Note: the PDK is modified. The flow below ran on ASAP7 with modified .lib files, in which the cells' delays, pin capacitances and power were randomly rescaled. The results are therefore not those of the original ASAP7. The other PDK files (.lef, .gds, wire RC) are unchanged.

### src/rtl/oled_link_arbiter_pkg.sv
// rtl/oled_link_arbiter_pkg.sv - shared OLED word format, arbiter state encoding and SSD command constants
package oled_pkg;

  localparam int OLED_WORD_W = 9;
  localparam int DC_BIT      = 8;

  typedef enum logic [1:0] {
    ST_IDLE      = 2'd0,
    ST_WAIT_DONE = 2'd1,
    ST_ACKED     = 2'd2,
    ST_HOLD      = 2'd3
  } arb_state_t;

  localparam logic [7:0] SSD_SET_COLUMN = 8'h15;
  localparam logic [7:0] SSD_SET_ROW    = 8'h75;
  localparam logic [7:0] SSD_WRITE_RAM  = 8'h5C;
  localparam logic [7:0] SSD_DISPLAY_ON = 8'hAF;

endpackage

### src/rtl/oled_link_arbiter_rr_pick.sv
// rtl/oled_link_arbiter_rr_pick.sv - combinational round-robin winner select
module rr_pick #(
  parameter int NUM_REQ = 3
) (
  input  logic [NUM_REQ-1:0]         i_req,
  input  logic [$clog2(NUM_REQ)-1:0] i_ptr,
  output logic [NUM_REQ-1:0]         o_onehot,
  output logic [$clog2(NUM_REQ)-1:0] o_idx,
  output logic                       o_any
);

  localparam int IW = $clog2(NUM_REQ);

  // Scan from farthest to nearest so the candidate just after i_ptr overrides all others
  always_comb begin
    int c;
    o_onehot = '0;
    o_idx    = '0;
    o_any    = 1'b0;
    c        = 0;
    for (int k = NUM_REQ; k >= 1; k--) begin
      c = (int'(i_ptr) + k) % NUM_REQ;
      if (i_req[c]) begin
        o_onehot    = '0;
        o_onehot[c] = 1'b1;
        o_idx       = IW'(c);
        o_any       = 1'b1;
      end
    end
  end

endmodule

### src/rtl/oled_link_arbiter.sv
// rtl/oled_link_arbiter.sv - transaction-locked round-robin arbiter in front of the OLED word serializer
module oled_link_arbiter
  import oled_pkg::*;
#(
  parameter int NUM_REQ      = 3,
  parameter int HOLD_TIMEOUT = 255,
  parameter int DONE_TIMEOUT = 1023
) (
  input  logic                           i_clk,
  input  logic                           i_rstb,
  input  logic [NUM_REQ-1:0]             i_req,
  input  logic [OLED_WORD_W*NUM_REQ-1:0] i_req_dat,
  input  logic [NUM_REQ-1:0]             i_req_last,
  output logic [NUM_REQ-1:0]             o_req_ack,
  output logic [NUM_REQ-1:0]             o_grant,
  output logic                           o_ser_go,
  output logic [OLED_WORD_W-1:0]         o_ser_dat,
  input  logic                           i_ser_done,
  output logic                           o_link_err
);

  localparam int IW = $clog2(NUM_REQ);
  localparam int HW = $clog2(HOLD_TIMEOUT + 1);
  localparam int DW = $clog2(DONE_TIMEOUT + 1);

  arb_state_t             r_state, w_state_nxt;
  logic [NUM_REQ-1:0]     r_grant, r_ack;
  logic [IW-1:0]          r_gidx, r_rr_ptr;
  logic                   r_last, r_ser_go, r_link_err;
  logic [OLED_WORD_W-1:0] r_ser_dat;
  logic [DW-1:0]          r_done_cnt, w_done_inc;
  logic [HW-1:0]          r_hold_cnt, w_hold_inc;

  logic [NUM_REQ-1:0]     w_pick_oh;
  logic [IW-1:0]          w_pick_idx, w_sel_idx;
  logic                   w_pick_any;
  logic                   w_launch, w_ack, w_release, w_set_err;

  rr_pick #(.NUM_REQ(NUM_REQ)) u_rr_pick (
    .i_req    (i_req),
    .i_ptr    (r_rr_ptr),
    .o_onehot (w_pick_oh),
    .o_idx    (w_pick_idx),
    .o_any    (w_pick_any)
  );

  // New owner comes from the picker in IDLE, otherwise the locked owner keeps the link
  assign w_sel_idx  = (r_state == ST_IDLE) ? w_pick_idx : r_gidx;
  assign w_done_inc = (r_done_cnt == DW'(DONE_TIMEOUT)) ? r_done_cnt : r_done_cnt + DW'(1);
  assign w_hold_inc = (r_hold_cnt == HW'(HOLD_TIMEOUT)) ? r_hold_cnt : r_hold_cnt + HW'(1);

  // State register
  always_ff @(posedge i_clk) begin
    if (!i_rstb) r_state <= ST_IDLE;
    else         r_state <= w_state_nxt;
  end

  // Next state and per-cycle actions; SER_DONE beats a coincident done timeout
  always_comb begin
    w_state_nxt = r_state;
    w_launch    = 1'b0;
    w_ack       = 1'b0;
    w_release   = 1'b0;
    w_set_err   = 1'b0;
    case (r_state)
      ST_IDLE: begin
        if (w_pick_any) begin
          w_launch    = 1'b1;
          w_state_nxt = ST_WAIT_DONE;
        end
      end
      ST_WAIT_DONE: begin
        if (i_ser_done) begin
          w_ack = 1'b1;
          if (r_last) begin
            w_release   = 1'b1;
            w_state_nxt = ST_IDLE;
          end else begin
            w_state_nxt = ST_ACKED;
          end
        end else if (w_done_inc == DW'(DONE_TIMEOUT)) begin
          w_set_err   = 1'b1;
          w_release   = 1'b1;
          w_state_nxt = ST_IDLE;
        end
      end
      ST_ACKED: w_state_nxt = ST_HOLD;
      ST_HOLD: begin
        if (i_req[r_gidx]) begin
          w_launch    = 1'b1;
          w_state_nxt = ST_WAIT_DONE;
        end else if (w_hold_inc == HW'(HOLD_TIMEOUT)) begin
          w_release   = 1'b1;
          w_state_nxt = ST_IDLE;
        end
      end
      default: w_state_nxt = ST_IDLE;
    endcase
  end

  // Datapath: grant lock, serializer word, ack pulse, fairness pointer and timeout counters
  always_ff @(posedge i_clk) begin
    if (!i_rstb) begin
      r_grant    <= '0;
      r_gidx     <= '0;
      r_rr_ptr   <= IW'(NUM_REQ - 1);
      r_ack      <= '0;
      r_last     <= 1'b0;
      r_ser_go   <= 1'b0;
      r_ser_dat  <= '0;
      r_link_err <= 1'b0;
      r_done_cnt <= '0;
      r_hold_cnt <= '0;
    end else begin
      r_ser_go <= w_launch;
      r_ack    <= w_ack ? r_grant : '0;
      if (w_launch) begin
        if (r_state == ST_IDLE) begin
          r_grant <= w_pick_oh;
          r_gidx  <= w_pick_idx;
        end
        r_ser_dat <= i_req_dat[w_sel_idx*OLED_WORD_W +: OLED_WORD_W];
        r_last    <= i_req_last[w_sel_idx];
      end
      if (w_release) begin
        r_grant  <= '0;
        r_rr_ptr <= r_gidx;
      end
      if (w_set_err) r_link_err <= 1'b1;
      if (r_state == ST_WAIT_DONE && w_state_nxt == ST_WAIT_DONE) r_done_cnt <= w_done_inc;
      else                                                        r_done_cnt <= '0;
      if (r_state == ST_HOLD && w_state_nxt == ST_HOLD) r_hold_cnt <= w_hold_inc;
      else                                              r_hold_cnt <= '0;
    end
  end

  assign o_grant    = r_grant;
  assign o_req_ack  = r_ack;
  assign o_ser_go   = r_ser_go;
  assign o_ser_dat  = r_ser_dat;
  assign o_link_err = r_link_err;

endmodule

### config.mk
export PLATFORM = asap7
export DESIGN_NAME = oled_link_arbiter
export DESIGN_NICKNAME = d
export VERILOG_FILES = /design/src/rtl/oled_link_arbiter_pkg.sv /design/src/rtl/oled_link_arbiter_rr_pick.sv /design/src/rtl/oled_link_arbiter.sv
export SDC_FILE = /design/constraint.sdc
export NUM_CORES = 1
export LEC_CHECK = 0
export ABC_AREA = 1
export BUFFER_PORTS_ARGS = -buffer_cell BUFx2_ASAP7_75t_R
export CAP_MARGIN = 20
export CORE_ASPECT_RATIO = 1.25
export CORE_MARGIN = 1.5
export CORE_UTILIZATION = 42
export CORNER = TC
export CTS_BUF_LIST = BUFx16f_ASAP7_75t_R
export CTS_CLUSTER_SIZE = 16
export DETAILED_ROUTE_END_ITERATION = 8
export GPL_ROUTABILITY_DRIVEN = 0
export SYNTH_ARGS = -nofsm -noshare
export SYNTH_HDL_FRONTEND = slang
export SYNTH_SLANG_ARGS = --single-unit
export TC_NLDM_LIB_FILES = /design/modified/asap7sc7p5t_AO_RVT_TT_nldm_211120.lib /design/modified/asap7sc7p5t_INVBUF_RVT_TT_nldm_220122.lib /design/modified/asap7sc7p5t_OA_RVT_TT_nldm_211120.lib /design/modified/asap7sc7p5t_SIMPLE_RVT_TT_nldm_211120.lib /design/modified/asap7sc7p5t_SEQ_RVT_TT_nldm_220123.lib
### constraint.sdc
# times in ps, capacitances in fF
create_clock -name i_clk -period 320 [get_ports i_clk]
set_clock_uncertainty 5 [all_clocks]
set_input_delay 16 -clock i_clk [delete_from_list [all_inputs] [get_ports i_clk]]
set_output_delay 16 -clock i_clk [all_outputs]
set_load 2 [all_outputs]
### asap7_excerpts/config.mk
# From asap7/config.mk (excerpt)
# The design's config.mk overrides what is set with ?=.
export DONT_USE_CELLS          = *x1p*_ASAP7* *xp*_ASAP7*
export DONT_USE_CELLS          += SDF* ICG*
export IO_PLACER_H             ?= M4
export IO_PLACER_V             ?= M5
export PLACE_DENSITY ?= 0.60
export MIN_ROUTING_LAYER       ?= M2
export MIN_CLK_ROUTING_LAYER   ?= M4
export MAX_ROUTING_LAYER       ?= M7
### asap7_excerpts/tech.lef
# From asap7/lef/asap7_tech_1x_201209.lef (excerpt)
LAYER M1
  TYPE ROUTING ;
  DIRECTION VERTICAL ;
  PITCH 0.036 ;
  WIDTH 0.018 ;
END M1
LAYER M2
  TYPE ROUTING ;
  DIRECTION HORIZONTAL ;
  WIDTH 0.018 ;
  PITCH 0.045 0.036 ;
END M2
LAYER M3
  TYPE ROUTING ;
  DIRECTION VERTICAL ;
  PITCH 0.036 ;
  WIDTH 0.018 ;
END M3
LAYER M4
  TYPE ROUTING ;
  DIRECTION HORIZONTAL ;
  PITCH 0.048 ;
  WIDTH 0.024 ;
END M4
LAYER M5
  TYPE ROUTING ;
  DIRECTION VERTICAL ;
  PITCH 0.048 ;
  WIDTH 0.024 ;
END M5
LAYER M6
  TYPE ROUTING ;
  DIRECTION HORIZONTAL ;
  PITCH 0.064 ;
  WIDTH 0.032 ;
END M6
LAYER M7
  TYPE ROUTING ;
  DIRECTION VERTICAL ;
  PITCH 0.064 ;
  WIDTH 0.032 ;
  TYPE ROUTING ;
  DIRECTION VERTICAL ;
END M7
# From asap7/lef/asap7sc7p5t_28_R_1x_220121a.lef (excerpt)
SITE asap7sc7p5t
  CLASS CORE ;
  SIZE 0.054 BY 0.270 ;
END asap7sc7p5t
### asap7_excerpts/setRC.tcl
# From asap7/setRC.tcl (excerpt)
# kohm/um and fF/um, for estimates until the routed wires are extracted.
set_layer_rc -layer M2 -resistance 4.62311E-02 -capacitance 1.84542E-01
set_layer_rc -layer M3 -resistance 3.63251E-02 -capacitance 1.53955E-01
set_layer_rc -layer M4 -resistance 2.03083E-02 -capacitance 1.89434E-01
set_layer_rc -layer M5 -resistance 1.93005E-02 -capacitance 1.71593E-01
set_layer_rc -layer M6 -resistance 1.18619E-02 -capacitance 1.76146E-01
set_layer_rc -layer M7 -resistance 1.25311E-02 -capacitance 1.47030E-01
set_wire_rc -signal -resistance 3.23151E-02 -capacitance 1.73323E-01
set_wire_rc -clock -resistance 5.13971E-02 -capacitance 1.44549E-01
### asap7_excerpts/modified/cells.lib
/* modified .lib: these are not the original PDK's values */
/* An excerpt, not the whole library; the values are the modified ones that the flow read. Cells:
   for some kinds of gate, the type with the most total area after synthesis of run 1. Some cells of
   the worst setup path after layout of run 1 are included. Delay tables are given for some arcs of
   that path, cut to the rows and columns near its slews and loads. Further tables are examples,
   with their first few index points only. All files have the units and conditions of the first.
   Other cells, attributes and tables are omitted. */
/* /design/modified/asap7sc7p5t_AO_RVT_TT_nldm_211120.lib (modified) */
library (asap7sc7p5t_AO_RVT_TT_nldm_211120) {
  delay_model : table_lookup;
  capacitive_load_unit (1,ff);
  leakage_power_unit : "1pW";
  time_unit : "1ps";
  voltage_unit : "1V";
  nom_voltage : 0.7;
  lu_table_template (delay_template_7x7_x1) {
    variable_1 : input_net_transition;
    variable_2 : total_output_net_capacitance;
  }
  cell (AO21x1_ASAP7_75t_R) {
    area : 0.08748;
    leakage_power () {
      value : 222.039;
    }
    pin (Y) {
      direction : output;
      function : "(A1 * A2) + (B)";
      max_capacitance : 46.08;
      timing () {
        related_pin : "A1";
        timing_sense : positive_unate;
        timing_type : combinational;
        cell_fall (delay_template_7x7_x1) {
          index_1 ("10, 20");
          index_2 ("0.72, 1.44, 2.88");
          values ( \
            "21.3802, 24.4523, 29.7738", \
            "24.6716, 27.7318, 33.0564" \
          );
        }
      }
    }
    pin (A1) {
      direction : input;
      capacitance : 0.550465;
    }
    pin (A2) {
      direction : input;
      capacitance : 0.56432;
    }
    pin (B) {
      direction : input;
      capacitance : 0.56503;
    }
  }
}
/* /design/modified/asap7sc7p5t_INVBUF_RVT_TT_nldm_220122.lib (modified) */
library (asap7sc7p5t_INVBUF_RVT_TT_nldm_211120) {
  lu_table_template (delay_template_7x7_x1) {
    variable_1 : input_net_transition;
    variable_2 : total_output_net_capacitance;
  }
  cell (BUFx2_ASAP7_75t_R) {
    area : 0.0729;
    leakage_power () {
      value : 259.209;
    }
    pin (Y) {
      direction : output;
      function : "A";
      max_capacitance : 92.16;
    }
    pin (A) {
      direction : input;
      capacitance : 0.480851;
    }
  }
  cell (BUFx3_ASAP7_75t_R) {
    area : 0.08748;
    pin (Y) {
      direction : output;
      function : "A";
      max_capacitance : 92.16;
      timing () {
        related_pin : "A";
        timing_sense : positive_unate;
        timing_type : combinational;
        cell_fall (delay_template_7x7_x1) {
          index_1 ("40, 80, 160");
          index_2 ("1.44, 2.88");
          values ( \
            "40.0846, 43.3918", \
            "52.2588, 55.8168", \
            "68.9029, 72.9511" \
          );
        }
      }
    }
    pin (A) {
      direction : input;
      capacitance : 0.566631;
    }
  }
  cell (INVx1_ASAP7_75t_R) {
    area : 0.04374;
    leakage_power () {
      value : 89.5279;
    }
    pin (Y) {
      direction : output;
      function : "!A";
      max_capacitance : 46.08;
      timing () {
        related_pin : "A";
        timing_sense : negative_unate;
        timing_type : combinational;
        cell_rise (delay_template_7x7_x1) {
          index_1 ("5, 10, 20");
          index_2 ("0.72, 1.44");
          values ( \
            "5.80201, 8.26665", \
            "7.30746, 9.75736", \
            "9.73829, 12.8256" \
          );
        }
      }
    }
    pin (A) {
      direction : input;
      capacitance : 0.669522;
    }
  }
}
/* /design/modified/asap7sc7p5t_OA_RVT_TT_nldm_211120.lib (modified) */
library (asap7sc7p5t_OA_RVT_TT_nldm_211120) {
  lu_table_template (delay_template_7x7_x1) {
    variable_1 : input_net_transition;
    variable_2 : total_output_net_capacitance;
  }
  power_lut_template (power_template_7x7_x1) {
    variable_1 : input_transition_time;
    variable_2 : total_output_net_capacitance;
  }
  cell (OAI21x1_ASAP7_75t_R) {
    area : 0.11664;
    leakage_power () {
      value : 374.027;
    }
    pin (Y) {
      direction : output;
      function : "(!A1 * !A2) + (!B)";
      max_capacitance : 46.08;
      timing () {
        related_pin : "A2";
        timing_sense : negative_unate;
        timing_type : combinational;
        cell_rise (delay_template_7x7_x1) {
          index_1 ("20, 40");
          index_2 ("1.44, 2.88, 5.76");
          values ( \
            "13.939, 18.5134, 27.5807", \
            "17.3436, 22.6057, 31.9098" \
          );
        }
      }
      internal_power () {
        related_pin : "B";
        when : "(!A1 * A2)";
        rise_power (power_template_7x7_x1) {
          index_1 ("5, 10");
          index_2 ("0.72, 1.44, 2.88");
          values ( \
            "0.275413, 0.278371, 0.283124", \
            "0.267391, 0.272748, 0.274695" \
          );
        }
      }
    }
    pin (A1) {
      direction : input;
      capacitance : 1.04566;
    }
    pin (A2) {
      direction : input;
      capacitance : 0.895347;
    }
    pin (B) {
      direction : input;
      capacitance : 1.17565;
    }
  }
}
/* /design/modified/asap7sc7p5t_SIMPLE_RVT_TT_nldm_211120.lib (modified) */
library (asap7sc7p5t_SIMPLE_RVT_TT_nldm_211120) {
  lu_table_template (delay_template_7x7_x1) {
    variable_1 : input_net_transition;
    variable_2 : total_output_net_capacitance;
  }
  power_lut_template (power_template_7x7_x1) {
    variable_1 : input_transition_time;
    variable_2 : total_output_net_capacitance;
  }
  cell (AND3x1_ASAP7_75t_R) {
    area : 0.08748;
    leakage_power () {
      value : 154.163;
    }
    pin (Y) {
      direction : output;
      function : "(A * B * C)";
      max_capacitance : 46.08;
      timing () {
        related_pin : "B";
        timing_sense : positive_unate;
        timing_type : combinational;
        cell_fall (delay_template_7x7_x1) {
          index_1 ("10, 20");
          index_2 ("1.44, 2.88");
          values ( \
            "14.2757, 17.9416", \
            "16.8289, 20.5001" \
          );
        }
      }
    }
    pin (A) {
      direction : input;
      capacitance : 0.566165;
    }
    pin (B) {
      direction : input;
      capacitance : 0.530894;
    }
    pin (C) {
      direction : input;
      capacitance : 0.530198;
    }
  }
  cell (NAND2x1_ASAP7_75t_R) {
    area : 0.08748;
    leakage_power () {
      value : 127.73;
    }
    pin (Y) {
      direction : output;
      function : "(!A) + (!B)";
      max_capacitance : 46.08;
      timing () {
        related_pin : "A";
        timing_sense : negative_unate;
        timing_type : combinational;
        cell_rise (delay_template_7x7_x1) {
          index_1 ("5, 10");
          index_2 ("0.72, 1.44, 2.88");
          values ( \
            "9.13185, 11.7403, 16.8281", \
            "10.6414, 13.3355, 18.4063" \
          );
        }
      }
    }
    pin (A) {
      direction : input;
      capacitance : 1.0793;
    }
    pin (B) {
      direction : input;
      capacitance : 1.07946;
    }
  }
  cell (NOR2x1_ASAP7_75t_R) {
    area : 0.08748;
    leakage_power () {
      value : 132.121;
    }
    pin (Y) {
      direction : output;
      function : "(!A * !B)";
      max_capacitance : 46.08;
      timing () {
        related_pin : "A";
        timing_sense : negative_unate;
        timing_type : combinational;
        cell_rise (delay_template_7x7_x1) {
          index_1 ("5, 10, 20");
          index_2 ("0.72, 1.44");
          values ( \
            "8.9263, 11.6247", \
            "10.3724, 13.0921", \
            "12.6685, 15.6948" \
          );
        }
      }
      internal_power () {
        related_pin : "B";
        rise_power (power_template_7x7_x1) {
          index_1 ("5, 10, 20");
          index_2 ("0.72, 1.44, 2.88");
          values ( \
            "0.177903, 0.18139, 0.183895", \
            "0.172263, 0.177628, 0.179116", \
            "0.16839, 0.171249, 0.174425" \
          );
        }
      }
    }
    pin (A) {
      direction : input;
      capacitance : 0.881197;
    }
    pin (B) {
      direction : input;
      capacitance : 0.895118;
    }
  }
  cell (OR3x1_ASAP7_75t_R) {
    area : 0.08748;
    leakage_power () {
      value : 149.168;
    }
    pin (Y) {
      direction : output;
      function : "(A) + (B) + (C)";
      max_capacitance : 46.08;
      timing () {
        related_pin : "C";
        timing_sense : positive_unate;
        timing_type : combinational;
        cell_fall (delay_template_7x7_x1) {
          index_1 ("10, 20, 40");
          index_2 ("0.72, 1.44, 2.88");
          values ( \
            "37.7962, 42.472, 50.2073", \
            "40.5113, 45.1806, 52.8839", \
            "45.3055, 50.0209, 57.7775" \
          );
        }
      }
    }
    pin (A) {
      direction : input;
      capacitance : 0.65066;
    }
    pin (B) {
      direction : input;
      capacitance : 0.608368;
    }
    pin (C) {
      direction : input;
      capacitance : 0.608683;
    }
  }
  cell (XOR2x2_ASAP7_75t_R) {
    area : 0.16038;
    leakage_power () {
      value : 380.479;
    }
    pin (Y) {
      direction : output;
      function : "(A * !B) + (!A * B)";
      max_capacitance : 92.16;
      timing () {
        related_pin : "A";
        timing_sense : positive_unate;
        timing_type : combinational;
        when : "!B";
        cell_rise (delay_template_7x7_x1) {
          index_1 ("5, 10");
          index_2 ("1.44, 2.88, 5.76");
          values ( \
            "30.4605, 35.6264, 44.48", \
            "32.0556, 37.218, 46.0715" \
          );
        }
      }
    }
    pin (A) {
      direction : input;
      capacitance : 1.02213;
    }
    pin (B) {
      direction : input;
      capacitance : 1.07895;
    }
  }
}
/* /design/modified/asap7sc7p5t_SEQ_RVT_TT_nldm_220123.lib (modified) */
library (asap7sc7p5t_SEQ_RVT_TT_nldm_220123) {
  lu_table_template (delay_template_7x7) {
    variable_1 : input_net_transition;
    variable_2 : total_output_net_capacitance;
  }
  power_lut_template (passive_power_template_7x1) {
    variable_1 : input_transition_time;
  }
  cell (DFFHQNx1_ASAP7_75t_R) {
    area : 0.2916;
    leakage_power () {
      value : 372.174;
    }
    pin (QN) {
      direction : output;
      function : "IQN";
      max_capacitance : 46.08;
      timing () {
        related_pin : "CLK";
        timing_sense : non_unate;
        timing_type : rising_edge;
        cell_fall (delay_template_7x7) {
          index_1 ("5, 10, 20, 40");
          index_2 ("2.88, 5.76");
          values ( \
            "77.2178, 93.4963", \
            "79.4949, 95.7738", \
            "83.7801, 100.063", \
            "91.1526, 107.438" \
          );
        }
      }
    }
    pin (CLK) {
      direction : input;
      capacitance : 0.403526;
      internal_power () {
        when : "(!D * !QN)";
        fall_power (passive_power_template_7x1) {
          index_1 ("5, 10");
          values ( \
            "0.441854, 0.439212" \
          );
        }
      }
    }
    pin (D) {
      direction : input;
      capacitance : 0.474999;
    }
    ff (IQN,IQNN) {
      clocked_on : "CLK";
      next_state : "!D";
    }
  }
}
# results with the modified .lib
# [After elaboration in Yosys (flattened, before gate mapping)]
# Index checks and enable logic that the tools add are counted.
[totals] register_bits=42 latchBits=0 mem_bits_rw=0 romBits=0 in_bits=36 out_inout_bits=17 word_cells=101 mem_count=0
[op_classes] add_sub_neg=5 mul=1 n_div=3 order_cmp=8 n_eq_ne=9 shift=1 muxes=51 bitwise=1 reduce_logical=11
[ops] operator=">= comparator 32 x 1 -> 1 bit, second input constant" n=3
[ops] operator="less-than comparator 32 x 4 -> 1 bit, second input constant" n=3
[ops] operator="remainder unit 32 x 3 -> 32 bit, second input constant" n=3
[ops] operator="variable part select 27 x 7 -> 9 bit" n=1
[ops] operator="2-to-1 mux 1 bit" n=25
[ops] operator="== test 10 bit, second input constant" n=2
[ops] operator="2-to-1 mux 2 bit" n=10
[ops] operator="== test 8 bit, second input constant" n=2
[ops] operator="adder 10 x 1 -> 10 bit, second input constant" n=1
[ops] operator="binary-select mux 1 bit (select 2 bit)" n=5
[ops] operator="2-to-1 mux 10 bit" n=1
[ops] operator="2-to-1 mux 3 bit" n=3
[ops] operator="adder 8 x 1 -> 8 bit, second input constant" n=1
[ops] operator="2-to-1 mux 8 bit" n=1
[ops] operator="case mux 2 bit (4 select lines)" n=1
[ops] operator="AND reduction 2 bit" n=4
[ops] operator="adder 2 x 2 -> 3 bit, second input constant" n=2
[ops] operator="demux 1 bit (select 2 bit)" n=3
[ops] operator="== test 2 bit, second input constant" n=3
[ops] operator="less-than comparator 2 x 3 -> 1 bit, second input constant" n=2
[ops] operator="multiplier 2 x 4 -> 6 bit, second input constant" n=1
[ops] operator="logical AND 1 bit" n=5
[ops] operator="== test 2 x 1 -> 1 bit, second input constant" n=2
[ops] operator="case mux 1 bit (2 select lines)" n=2
[ops] operator="other kinds (4)" n=4

# [Longest topological paths before layout]
# Gate-level depths: netlist of run 1.
[logic_depth] word_depth=13 ltp_mapped=12 depth_no_buf=12

# [Modules after synthesis]
# From an unflattened synthesis of run 1, not the netlist that was laid out.
[hier_totals] cells_unflattened=341 area_unflattened_um2=38.812
[modules_own_cells] module="oled_link_arbiter" instances=1 cells_each=313 area_per_inst_um2=35.998 seq_area_each_um2=12.247
[modules_own_cells] module="rr_pick" instances=1 cells_each=28 area_per_inst_um2=2.814 seq_area_each_um2=0.000

# [Least setup slack after synthesis of run 1]
# OpenSTA, ideal clock, no wires.
[synth_timing] kind="flip-flop to flip-flop" start="reg r_done_cnt[4]" end="reg r_done_cnt[0]" setup_time_ps=21.2 t_arrival_ps=281.3 t_required_ps=293.8 path_slack_ps=12.5 path_stages_with_launch=11 n_path_buf=1 synth_period_minus_slack_ps=307.5 cell_sequence="DFFHQNx1 -> NOR2x2 -> NAND2x1 -> INVx1 -> NAND3x1 -> OAI21x1 -> AND2x2 -> AOI21x1 -> AND3x1 -> BUFx6f -> OA21x2"
[synth_between] elab_chain_cells=9 word_cells_on_any_way=10 cone_classes="1 x add/sub; 3 x eq/ne; 4 x mux; 2 x reduce/logical"
[synth_rtl] element="start: declaration" line_no="oled_link_arbiter.sv:31" rtl="logic [DW-1:0] r_done_cnt, w_done_inc;"
[synth_rtl] element="start signal: assignment" line_no="oled_link_arbiter.sv:130" rtl="if (r_state == ST_WAIT_DONE && w_state_nxt == ST_WAIT_DONE) r_done_cnt <= w_done_inc;"
[synth_rtl] element="adder 10 x 1 -> 10 bit / == test 10 bit (equally long branches)" line_no="oled_link_arbiter.sv:49" rtl="assign w_done_inc = (r_done_cnt == DW'(DONE_TIMEOUT)) ? r_done_cnt : r_done_cnt + DW'(1);"
[synth_rtl] element="2-to-1 mux 10 bit (*)" line_no="oled_link_arbiter.sv:49"
[synth_rtl] element="== test 10 bit" line_no="oled_link_arbiter.sv:81" rtl="end else if (w_done_inc == DW'(DONE_TIMEOUT)) begin"
[synth_rtl] element="2-to-1 mux 2 bit" line_no="oled_link_arbiter.sv:81"
[synth_rtl] element="2-to-1 mux 2 bit" line_no="oled_link_arbiter.sv:73" rtl="if (i_ser_done) begin"
[synth_rtl] element="case mux 2 bit (4 select lines)" line_no="oled_link_arbiter.sv:65" rtl="case (r_state)"
[synth_rtl] element="== test 2 x 1 -> 1 bit" line_no="oled_link_arbiter.sv:130"
[synth_rtl] element="logical AND 1 bit" line_no="oled_link_arbiter.sv:130"
[synth_rtl] element="AND reduction 2 bit (no source line)"
# Mark *: on every way between the ends. The rest lies on a longest branch, timed or not.
# A chain may end at the register's enable or synchronous reset.

# [Worst setup path after layout of run 1]
[layout_timing] start="reg r_rr_ptr[0]" end="reg r_ser_dat[8] (netlist: o_ser_dat[8])"
[layout_between] elab_chain_cells=11 word_cells_on_any_way=26 cone_classes="3 x add/sub; 1 x mul; 3 x div; 1 x shift; 18 x mux"
[layout_rtl] element="start: declaration" line_no="oled_link_arbiter.sv:28" rtl="logic [IW-1:0] r_gidx, r_rr_ptr;"
[layout_rtl] element="start signal: assignment" line_no="oled_link_arbiter.sv:106" rtl="r_rr_ptr <= IW'(NUM_REQ - 1);"
[layout_rtl] element="start signal: assignment" line_no="oled_link_arbiter.sv:127" rtl="r_rr_ptr <= r_gidx;"
[layout_rtl] element="adder 2 x 2 -> 3 bit" line_no="oled_link_arbiter_rr_pick.sv:22" rtl="c = (int'(i_ptr) + k) % NUM_REQ;"
[layout_rtl] element="remainder unit 32 x 3 -> 32 bit" line_no="oled_link_arbiter_rr_pick.sv:22"
[layout_rtl] element="binary-select mux 1 bit (select 2 bit)" line_no="oled_link_arbiter_rr_pick.sv:23" rtl="if (i_req[c]) begin"
[layout_rtl] element="2-to-1 mux 1 bit (implied by the code) (2 in a row)" line_no="oled_link_arbiter_rr_pick.sv:23"
[layout_rtl] element="2-to-1 mux 2 bit (3 in a row)" line_no="oled_link_arbiter_rr_pick.sv:23"
[layout_rtl] element="2-to-1 mux 2 bit"
[layout_rtl] element="multiplier 2 x 4 -> 6 bit" line_no="oled_link_arbiter.sv:122" rtl="r_ser_dat <= i_req_dat[w_sel_idx*OLED_WORD_W +: OLED_WORD_W];"
[layout_rtl] element="variable part select 27 x 7 -> 9 bit" line_no="oled_link_arbiter.sv:122"
[layout_rtl] element="end signal: assignment" line_no="oled_link_arbiter.sv:122"
[layout_rtl] element="end: declaration" line_no="oled_link_arbiter.sv:30" rtl="logic [OLED_WORD_W-1:0] r_ser_dat;"
# Several ways; a longest one is shown, not always the timed one. The select of a mux whose other input is x is not followed.

# [Cells and area after synthesis of run 1, for the excerpt's cell types]
[synth_cell_usage] cell_type="DFFHQNx1" n=42 area_um2=12.247
[synth_cell_usage] cell_type="OAI21x1" n=49 area_um2=5.715
[synth_cell_usage] cell_type="NOR2x1" n=44 area_um2=3.849
[synth_cell_usage] cell_type="NAND2x1" n=34 area_um2=2.974
[synth_cell_usage] cell_type="AND3x1" n=29 area_um2=2.537
[synth_cell_usage] cell_type="INVx1" n=53 area_um2=2.318
[synth_cell_usage] cell_type="AO21x1" n=11 area_um2=0.962
[synth_cell_usage] cell_type="XOR2x2" n=2 area_um2=0.321
[synth_cell_usage] cell_type="BUFx2" n=4 area_um2=0.292
[synth_cell_usage] cell_type="BUFx3" n=2 area_um2=0.175
[synth_cell_usage] cell_type="OR3x1" n=1 area_um2=0.087
[synth_cell_usage] cell_type="types not in the excerpt (12)" n=72 area_um2=7.582
[synth_cell_usage] cell_type="all cells" n=343 area_um2=39.060

# [Worst setup path after layout of run 1, arc by arc]
# With extracted wires. A load is pins plus wire; the timer also models wire resistance, so a delay can differ from the table's value at that load.
[layout_launch] kind="flip-flop to flip-flop" launch_clk_at_ps=57.7
[layout_path_arcs] cell_type="DFFHQNx1" arc="CLK to QN" edge_in_out="rise to fall" wire_delay_in_ps=0.0 input_transition_ps=14.4 fanout=3 load_fF=3.21 arc_delay_ps=83.1
[layout_path_arcs] cell_type="BUFx3" arc="A to Y" edge_in_out="fall to fall" wire_delay_in_ps=0.3 input_transition_ps=49.3 fanout=2 load_fF=1.36 arc_delay_ps=42.7
[layout_path_arcs] cell_type="AND3x1" arc="B to Y" edge_in_out="fall to fall" wire_delay_in_ps=0.1 input_transition_ps=13.3 fanout=3 load_fF=2.24 arc_delay_ps=17.0
[layout_path_arcs] cell_type="OR3x1" arc="C to Y" edge_in_out="fall to fall" wire_delay_in_ps=0.2 input_transition_ps=14.2 fanout=2 load_fF=1.82 arc_delay_ps=45.6
[layout_path_arcs] cell_type="OAI21x1" arc="A2 to Y" edge_in_out="fall to rise" wire_delay_in_ps=0.1 input_transition_ps=25.7 fanout=2 load_fF=2.20 arc_delay_ps=17.3
[layout_path_arcs] cell_type="OAI21x1" arc="A2 to Y" edge_in_out="rise to fall" wire_delay_in_ps=0.5 input_transition_ps=23.2 fanout=3 load_fF=3.90 arc_delay_ps=17.2
[layout_path_arcs] cell_type="BUFx6f" arc="A to Y" edge_in_out="fall to fall" wire_delay_in_ps=0.4 input_transition_ps=26.4 fanout=7 load_fF=6.67 arc_delay_ps=36.6
[layout_path_arcs] cell_type="AO21x1" arc="A1 to Y" edge_in_out="fall to fall" wire_delay_in_ps=0.8 input_transition_ps=18.8 fanout=1 load_fF=0.59 arc_delay_ps=23.7
[layout_path_arcs] cell_type="OA21x2" arc="A2 to Y" edge_in_out="fall to fall" wire_delay_in_ps=0.0 input_transition_ps=9.0 fanout=1 load_fF=0.51 arc_delay_ps=18.3
[layout_path_end] t_arrival_ps=361.8 t_required_ps=368.7 path_slack_ps=7.0

# results with the modified .lib
==> run_results.csv, run 1 <==
group,metric,value,unit
outcome,status,"complete, no violations",
clock_tree,clockBufferDepth,2,
yosys,synth_top_area_cell,"DFFHQNx1",
timing,hold_viol_final,0,
floorplan,die_area,160,um^2
power_and_ir_drop,p_total,453,uW
yosys,synthXorXnorAreaFrac,0.00821,
floorplan,core_area,90.4,um^2
global_route,grt_util_m2,0.114,
setup_path,end_kind,"register",
global_route,globalRouteOverflowTotal,0,
yosys,synth_comb_area_leader,"simple AND/OR/NAND/NOR gates",
timing,tightest_slew,73.8,ps
clock_tree,clock_latency,58,ps
place,pre_cts_slack,7.34,ps
floorplan,start_util,0.432,
route,drtIter0Drc,19,
route,via_count,2997,
layout,seq_area,12.2,um^2
global_route,grt_max_degree,13,
yosys,syn_inst,343,
flow_run,drv_cap,0,
yosys,synthAdderAreaFrac,0,
timing,finalCritPeriodShare,0.978,
layout,final_util,0.571,
global_route,busiest_layer,"M3",
yosys,synth_seq_area_share,0.314,
clock_tree,cts_tree,"built",
timing,slew_headroom,0.769,
setup_path,crit_type,"register to register",
setup_path,critPathMostFrequentCell,"OAI21x1",
layout,nets,498,
route,drt-total-wl,785,um
place,dp_cells,481,
timing,holdWs,5.17,ps
yosys,synth_compound_area_frac,0.232,
place,hpwl,638,um
timing,slew_viol_final,0,
layout,antennaDiodeCount,0,
global_route,grt_first_pass_wirelength,1330,um
clock_tree,cts.sinks,42,
setup_path,arrival,362,ps
yosys,synthTopCellsByArea,"DFFHQNx1 31%, OAI21x1 15%, NOR2x1 9.9%",
global_route,grt_usage,0.0615,
route,drt-pass1-iter-count,4,
setup_path,critPathLaunchType,"register",
worst_hold_path,hold_path_class,"primary input to register",
yosys,synth_common_cells,"53 x INVx1, 49 x OAI21x1, 44 x NOR2x1",
setup_path,path_cells,"BUFx3, AND3x1, OR3x1, OAI21x1, OAI21x1, BUFx6f, AO21x1, OA21x2",
setup_path,crit_path_max_incr_delay,83,ps
yosys,syn_area_per_cell,0.114,um^2
setup_path,path_buf_inv,2,
yosys,ys_warn_count,1,
yosys,synth_nets,379,
setup_path,cp_max_fo,7,
setup_path,slowest_stage,"DFFHQNx1",
clock_tree,cts_buffers,5,
timing,setup_viol,0,
floorplan,die_x,11.6,um
clock_tree,cts_htree_levels,2,
clock_tree,clock-root-buffer,"BUFx16f",
setup_path,required,369,ps
yosys,synthSimpleGateAreaFrac,0.362,
yosys,netlist_area,39.1,um^2
global_route,grt_pass1_vias,3015,
layout,syn2layout_area_growth,32.1,%
route,drc,0,
yosys,synth_flop_cell,"DFFHQNx1",
timing,fmax,3190,MHz
layout,drive_gt1_frac,0.387,
yosys,post-synth-top-count-cell,"INVx1",
power_and_ir_drop,leakage,86.5,nW
timing,period_needed,313,ps
clock_tree,clk_pin_slew,15,ps
power_and_ir_drop,pwr_density_cell,8780,nW/um^2
layout,nFillCells,497,
timing,timing.final.ws_setup,6.96,ps
power_and_ir_drop,peakVddDrop,2950,uV
global_route,gr-usage-m3,0.131,
global_route,grt_use_m4,0.0351,
route,avgViaCountPerCell,5.54,
route,wl_per_cell,1.45,um
setup_path,cp_top_family,"flip-flops",
floorplan,die_y,13.8,um
yosys,postSynth.asyncResetShare,0,
yosys,synth_cell_types,23,
place,numPortBuffers,52,
layout,stdcell_count,541,
route,ant_nets,0,
layout,multi_input_area,23.5,um^2
floorplan,num_rows,39,
floorplan,num_io_pins,53,
yosys,yosys.area.top_type_share,0.314,
yosys,ys_ff_latch,42,
[stage by stage]
| stage | area, um^2 | setup TNS (ps) |
|---|---|---|
| 2_1_floorplan | 39.1 | 0 |
| 3_3_place_gp | 45.8 | 0 |
| 3_5_place_dp | 45.8 | 0 |
| 4_1_cts | 51.0 | 0 |
| 5_1_grt | 51.6 | -6.24 |
| 6_report | 51.6 | 0 |
[kinds of logic after synthesis]
family          after synthesis
simple gates                152
xor+xnor                      2
buf+inv                      65
flops                        42
compound gates               82
[worst reg2reg max path, delay by kind of cell (launching register included)]
| kind | cells | stage delay, ps |
|---|---|---|
| compound gates | 4 | 78 |
| buf+inv | 2 | 80 |
| flops | 1 | 83 |
| simple gates | 2 | 63 |
[routing by layer]
layer  share of wire  routed length [um]
M6                 0                   0
M2              0.36                 279
M4              0.10                  81
M7                 0                   0
M3              0.51                 403
M5             0.027                  21
[cells in the final DEF (no fill, tap or decap), types with 2 or more instances in the layout]
| cell type | count |
|---|---|
| XOR2x2 | 2 |
| NAND3x1 | 4 |
| NOR3x1 | 3 |
| DFFHQNx1 | 42 |
| BUFx16f | 5 |
| OAI21x1 | 49 |
| BUFx6f | 3 |
| AO21x1 | 11 |
| NAND2x1 | 34 |
| INVx2 | 2 |
| BUFx2 | 99 |
| INVx1 | 55 |
| AND3x1 | 29 |
| OA21x2 | 15 |
| INVx3 | 3 |
| AND4x1 | 6 |
| BUFx3 | 18 |
| NOR2x2 | 2 |
| NOR2x1 | 44 |
| AOI21x1 | 5 |
| AND2x2 | 28 |
[path summary, 6_finish.rpt]
check / end / depth (start not counted) / start / slack, ps
worst max-delay path: o_ser_dat[8]$_SDFFE_PN0P_ / 8 / r_rr_ptr[0]$_SDFFE_PN0P_ / 7
worst min-delay path: r_last$_SDFFE_PN0P_ / 4 / i_req_last[2] / 5
worst max register to register: o_ser_dat[8]$_SDFFE_PN0P_ / 8 / r_rr_ptr[0]$_SDFFE_PN0P_ / 7
worst min register to register: o_req_ack[2]$_SDFF_PN0_ / 2 / o_grant[2]$_SDFFE_PP0P_ / 65
[state kept, by name, summed over array words and instances, names as in the netlist]
name	count
o_grant	3
o_link_err	1
o_req_ack	3
o_ser_dat	9
o_ser_go	1
r_done_cnt	10
r_gidx	2
r_hold_cnt	8
r_last	1
r_rr_ptr	2
r_state	2
[power breakdown]
part	switching (mW)	internal, mW	total, mW
logic	0.0856	0.0666	0.152
clock network	0.0571	0.0972	0.154
registers	0.00781	0.139	0.146
total	0.150	0.302	0.453
[cell type report]
cell class / instances / share of cell area
clock buffers: 5 / 0.0311
well taps: 78 / 0.0441
inverters: 57 / 0.0500
flip-flops and latches: 42 / 0.237
repair buffers: 120 / 0.179
multi-input cells: 236 / 0.455
clock inverters: 3 / 0.00311
[timing repair]
action | CTS | global route
resized for setup | 0 | 5
setup endpoints to repair | 0 | 9
endpoints found under the hold margin | 14 | 0
setup buffers | 0 | 5
hold buffers | 47 | 0
(Power assumes the default switching activity.)
==> run 2: changes to the inputs <==
- PLACE_DENSITY: default -> 0.62
# results with the modified .lib
==> run_results.csv, run 2 (synthesis results as in run 1) <==
group,metric,value,unit
global_route,grt_max_degree,15,
clock_tree,clock-root-buffer,"BUFx16f",
floorplan,num_rows,39,
worst_hold_path,hold_path_class,"primary input to register",
global_route,grt_pass1_vias,3037,
place,numPortBuffers,52,
floorplan,core_area,90.4,um^2
timing,hold_viol_final,0,
timing,tightest_slew,77.0,ps
timing,period_needed,309,ps
route,wl_per_cell,1.48,um
floorplan,start_util,0.432,
floorplan,die_y,13.8,um
floorplan,die_area,160,um^2
timing,final.setup.tns,0,ps
route,drt-pass1-iter-count,3,
place,pre_cts_slack,8.09,ps
power_and_ir_drop,peakVddDrop,3020,uV
setup_path,path_buf_inv,2,
outcome,status,"complete, no violations",
timing,slew_viol_final,0,
setup_path,rrSetupSlack,11,ps
clock_tree,cts_htree_levels,2,
timing,holdWs,6.42,ps
route,drc,0,
floorplan,die_x,11.6,um
power_and_ir_drop,pwr_density_cell,8880,nW/um^2
layout,layout_commonest_cell,"BUFx2",
setup_path,crit_type,"register to register",
layout,drive_gt1_frac,0.385,
layout,final_cell_area,51.1,um^2
worst_hold_path,hold_start,"i_req_dat[26]",
setup_path,r2r-start,"r_rr_ptr[0]$_SDFFE_PN0P_",
route,via_count,3091,
clock_tree,clock_latency,58,ps
setup_path,r2r_cells,10,
global_route,grt_usage,0.0615,
worst_hold_path,worstHoldPathCells,4,
clock_tree,clk_pin_slew,15,ps
layout,syn2layout_area_growth,30.8,%
timing,slew_headroom,0.759,
global_route,globalRouteOverflowTotal,0,
layout,largest_register,"r_done_cnt",
layout,largest_register_ffs,10,
route,ant_nets,0,
floorplan,num_io_pins,53,
route,drtIter0Drc,39,
flow_run,drv_cap,0,
setup_path,crit_path_max_incr_delay,87,ps
timing,fmax,3240,MHz
setup_path,critPathLaunchType,"register",
clock_tree,cts_buffers,5,
setup_path,cp_max_fo,8,
setup_path,path_cells,"INVx2, NAND2x1, AND2x2, AO21x1, OAI21x1, OA21x2, BUFx6f, AND2x2, AO21x1, OA21x2",
setup_path,r2r-end,"r_last$_SDFFE_PN0P_",
layout,nets,492,
layout,antennaDiodeCount,0,
setup_path,end_kind,"register",
setup_path,required,360,ps
setup_path,slowest_stage,"DFFHQNx1",
layout,final_util,0.565,
setup_path,arrival,349,ps
global_route,grt_first_pass_wirelength,1330,um
route,avgViaCountPerCell,5.78,
clock_tree,cts.sinks,42,
timing,finalCritPeriodShare,0.965,
place,dpl-instance-area,45.9,um^2
layout,final_cell_mix,"98 x BUFx2, 53 x INVx1, 49 x OAI21x1, 44 x NOR2x1, 42 x DFFHQNx1",
timing,setup_viol,0,
timing,timing.final.ws_setup,11.1,ps
clock_tree,cts_tree,"built",
clock_tree,clockBufferDepth,2,
setup_path,cp_top_family,"compound AO/OA/AOI/OAI gates",
power_and_ir_drop,leakage,84.2,nW
worst_hold_path,hold_path_end,"o_ser_dat[8]$_SDFFE_PN0P_",
route,drt-total-wl,791,um
place,hpwl,614,um
timing,rsz0062_at_grt,"no",
## run 2: power by group
| part | leakage [nW] | total [mW] | switching (mW) | internal, mW |
|---|---|---|---|---|
| Sequential | 15.1 | 0.146 | 0.00787 | 0.138 |
| Clock | 5.17 | 0.156 | 0.0586 | 0.0977 |
| Combinational | 64.0 | 0.151 | 0.0858 | 0.0650 |
| Total | 84.2 | 0.453 | 0.152 | 0.301 |
## run 2: per-stage QoR
step	total power [mW]	cells
2_1_floorplan	0.258	343
3_3_place_gp	0.293	481
3_5_place_dp	0.293	481
4_1_cts	0.455	535
5_1_grt	0.469	535
6_report	0.453	535
## run 2: tightest hold or removal path, stage by stage
cell and delay (ps):
BUFx2 21, AND2x2 14, AO21x1 18, OA21x2 18
## run 2: worst max-delay path by stage
| stage | start | endpoint | slack (ps) | depth (start not counted) |
|---|---|---|---|---|
| 5_1_grt | r_rr_ptr[0]$_SDFFE_PN0P_ | r_last$_SDFFE_PN0P_ | 0.5 | 10 |
| 6_report | r_rr_ptr[0]$_SDFFE_PN0P_ | r_last$_SDFFE_PN0P_ | 11 | 10 |
| 2_1_floorplan | r_done_cnt[4]$_SDFF_PN0_ | r_done_cnt[0]$_SDFF_PN0_ | 13 | 10 |
| 3_5_place_dp | r_hold_cnt[1]$_SDFF_PN0_ | r_rr_ptr[0]$_SDFFE_PN0P_ | 8 | 10 |
| 3_3_place_gp | r_hold_cnt[1]$_SDFF_PN0_ | r_rr_ptr[0]$_SDFFE_PN0P_ | 10 | 10 |
| 4_1_cts | r_hold_cnt[1]$_SDFF_PN0_ | o_grant[0]$_SDFFE_PP0P_ | 11 | 9 |
## run 2: layout make-up
class | count | area [um^2]
Inverter | 57 | 2.55
Clock buffer | 5 | 1.60
Fill cell | 490 | 39.3
Tap cell | 78 | 2.27
Clock inverter | 3 | 0.190
Multi-Input combinational cell | 236 | 23.6
Sequential cell | 42 | 12.2
Timing Repair Buffer | 114 | 8.66
## run 2: metal layers
layer | up-vias | wire, um | global-route usage
M7 | - | 0 | 0
M6 | 0 | 0 | 0
M5 | 0 | 23 | 0.0193
M4 | 25 | 81 | 0.0301
M3 | 138 | 389 | 0.126
M2 | 1605 | 296 | 0.124
M1 | 1323 | - | -
## run 2: timing repair
item | 4_1_cts | 5_1_grt
hold buffers | 46 | 0
endpoints found under the hold margin | 15 | 0
setup endpoints to repair | 0 | 3
gates resized for setup | 0 | 1
setup buffers | 0 | 0
==> run 3: changes to the inputs <==
- HOLD_SLACK_MARGIN: default -> 12.0
# results with the modified .lib
==> run_results.csv, run 3 (synthesis results as in run 1) <==
group,metric,value,unit
setup_path,crit_type,"register to register",
layout,largest_register,"r_done_cnt",
route,drt-pass1-iter-count,4,
outcome,status,"complete, no violations",
floorplan,num_io_pins,53,
route,drtIter0Drc,50,
clock_tree,clock-root-buffer,"BUFx16f",
setup_path,end_kind,"register",
setup_path,arrival,350,ps
timing,hold_viol_final,0,
floorplan,die_y,13.8,um
global_route,grt_max_degree,15,
power_and_ir_drop,pwr_density_cell,8750,nW/um^2
setup_path,cp_max_fo,8,
timing,final.setup.tns,0,ps
global_route,globalRouteOverflowTotal,0,
timing,tightest_slew,79.0,ps
setup_path,required,360,ps
timing,slew_viol_final,0,
floorplan,die_x,11.6,um
power_and_ir_drop,p_total,456,uW
timing,setup_viol,0,
timing,finalCritPeriodShare,0.968,
route,via_count,3150,
route,avgViaCountPerCell,5.74,
layout,final_util,0.576,
layout,multi_input_area,23.6,um^2
route,drt-total-wl,799,um
floorplan,start_util,0.432,
layout,seq_area,12.2,um^2
place,hpwl,614,um
clock_tree,clockBufferDepth,2,
clock_tree,clk_pin_slew,15,ps
setup_path,cp-startpoint,"r_rr_ptr[0]$_SDFFE_PN0P_",
setup_path,crit_path_max_incr_delay,87,ps
flow_run,drv_cap,0,
global_route,grt_pass1_vias,3133,
power_and_ir_drop,peakVddDrop,2980,uV
global_route,grt_first_pass_wirelength,1350,um
timing,slew_headroom,0.753,
layout,antennaDiodeCount,0,
clock_tree,cts.sinks,42,
layout,nFillCells,482,
power_and_ir_drop,leakage,86.0,nW
clock_tree,cts_tree,"built",
setup_path,r2r-start,"r_rr_ptr[0]$_SDFFE_PN0P_",
layout,final_cell_mix,"112 x BUFx2, 53 x INVx1, 49 x OAI21x1, 44 x NOR2x1, 42 x DFFHQNx1",
route,wl_per_cell,1.46,um
layout,drive_gt1_frac,0.403,
floorplan,die_area,160,um^2
global_route,grt_usage,0.0623,
layout,layout_commonest_cell,"BUFx2",
setup_path,path_cells,"INVx2, NAND2x1, AND2x2, AO21x1, OAI21x1, OA21x2, BUFx6f, AND2x2, AO21x1, OA21x2",
clock_tree,cts_setup_buffers,0,
setup_path,slowest_stage,"DFFHQNx1",
floorplan,core_area,90.4,um^2
route,ant_nets,0,
clock_tree,clock_latency,58,ps
worst_hold_path,hold_start,"i_req_dat[8]",
clock_tree,cts_buffers,5,
place,dpl-instance-area,45.9,um^2
floorplan,num_rows,39,
layout,largest_register_ffs,10,
timing,period_needed,310,ps
layout,final_cell_area,52.1,um^2
route,drc,0,
layout,syn2layout_area_growth,33.4,%
worst_hold_path,hold_path_class,"primary input to register",
layout,nets,506,
timing,rsz0062_at_grt,"no",
place,dp_cells,481,
layout,stdcell_count,549,
place,numPortBuffers,52,
timing,fmax,3230,MHz
setup_path,critPathLaunchType,"register",
clock_tree,cts_htree_levels,2,
run 3: worst paths after layout:
| path | slack [ps] | to | cells past startpoint |
|---|---|---|---|
| max | 10 | r_last$_SDFFE_PN0P_ | 10 |
| min | 17 | o_ser_dat[8]$_SDFFE_PN0P_ | 5 |
| max reg2reg | 10 | r_last$_SDFFE_PN0P_ | 10 |
| min reg2reg | 64 | o_req_ack[2]$_SDFF_PN0_ | 2 |
run 3: power breakdown:
part,switching (mW),internal [mW],total [mW]
sequential,0.00786,0.138,0.146
combinational,0.0868,0.0669,0.154
clock,0.0582,0.0976,0.156
total,0.153,0.303,0.456
run 3: timing repair:
action / CTS / global route
endpoints found under the setup margin: 0 / 3
gates resized for setup: 0 / 1
hold buffers: 60 / 0
endpoints found under the hold margin: 22 / 0
run 3: area by class of cell:
cell class              count  area share
clock buffers               5      0.0308
clock inverters             3     0.00364
inverters                  57      0.0490
multi-input cells         236       0.452
flip-flops and latches     42       0.235
well taps                  78      0.0436
repair buffers            128       0.186
run 3: routing by layer:
layer  GRT usage  routed length, um
M7             0                  0
M6             0                  0
M5        0.0188                 24
M4        0.0301                 87
M3         0.131                395
M2         0.123                292
run 3: metrics by stage:
step | hold slack [ps] | setup slack [ps]
3_3_place_gp | 37.5 | 10.1
2_1_floorplan | 12.3 | 12.5
4_1_cts | 15.3 | 10.7
5_1_grt | 17.7 | 0.526
3_5_place_dp | 37.8 | 8.09
6_report | 17.1 | 10.4
run 3: critical path, delay by kind of cell (launching register included):
kind / cells / cell delay, ps
simple gates: 3 / 53
compound gates: 5 / 97
flops: 1 / 87
buf+inv: 2 / 52
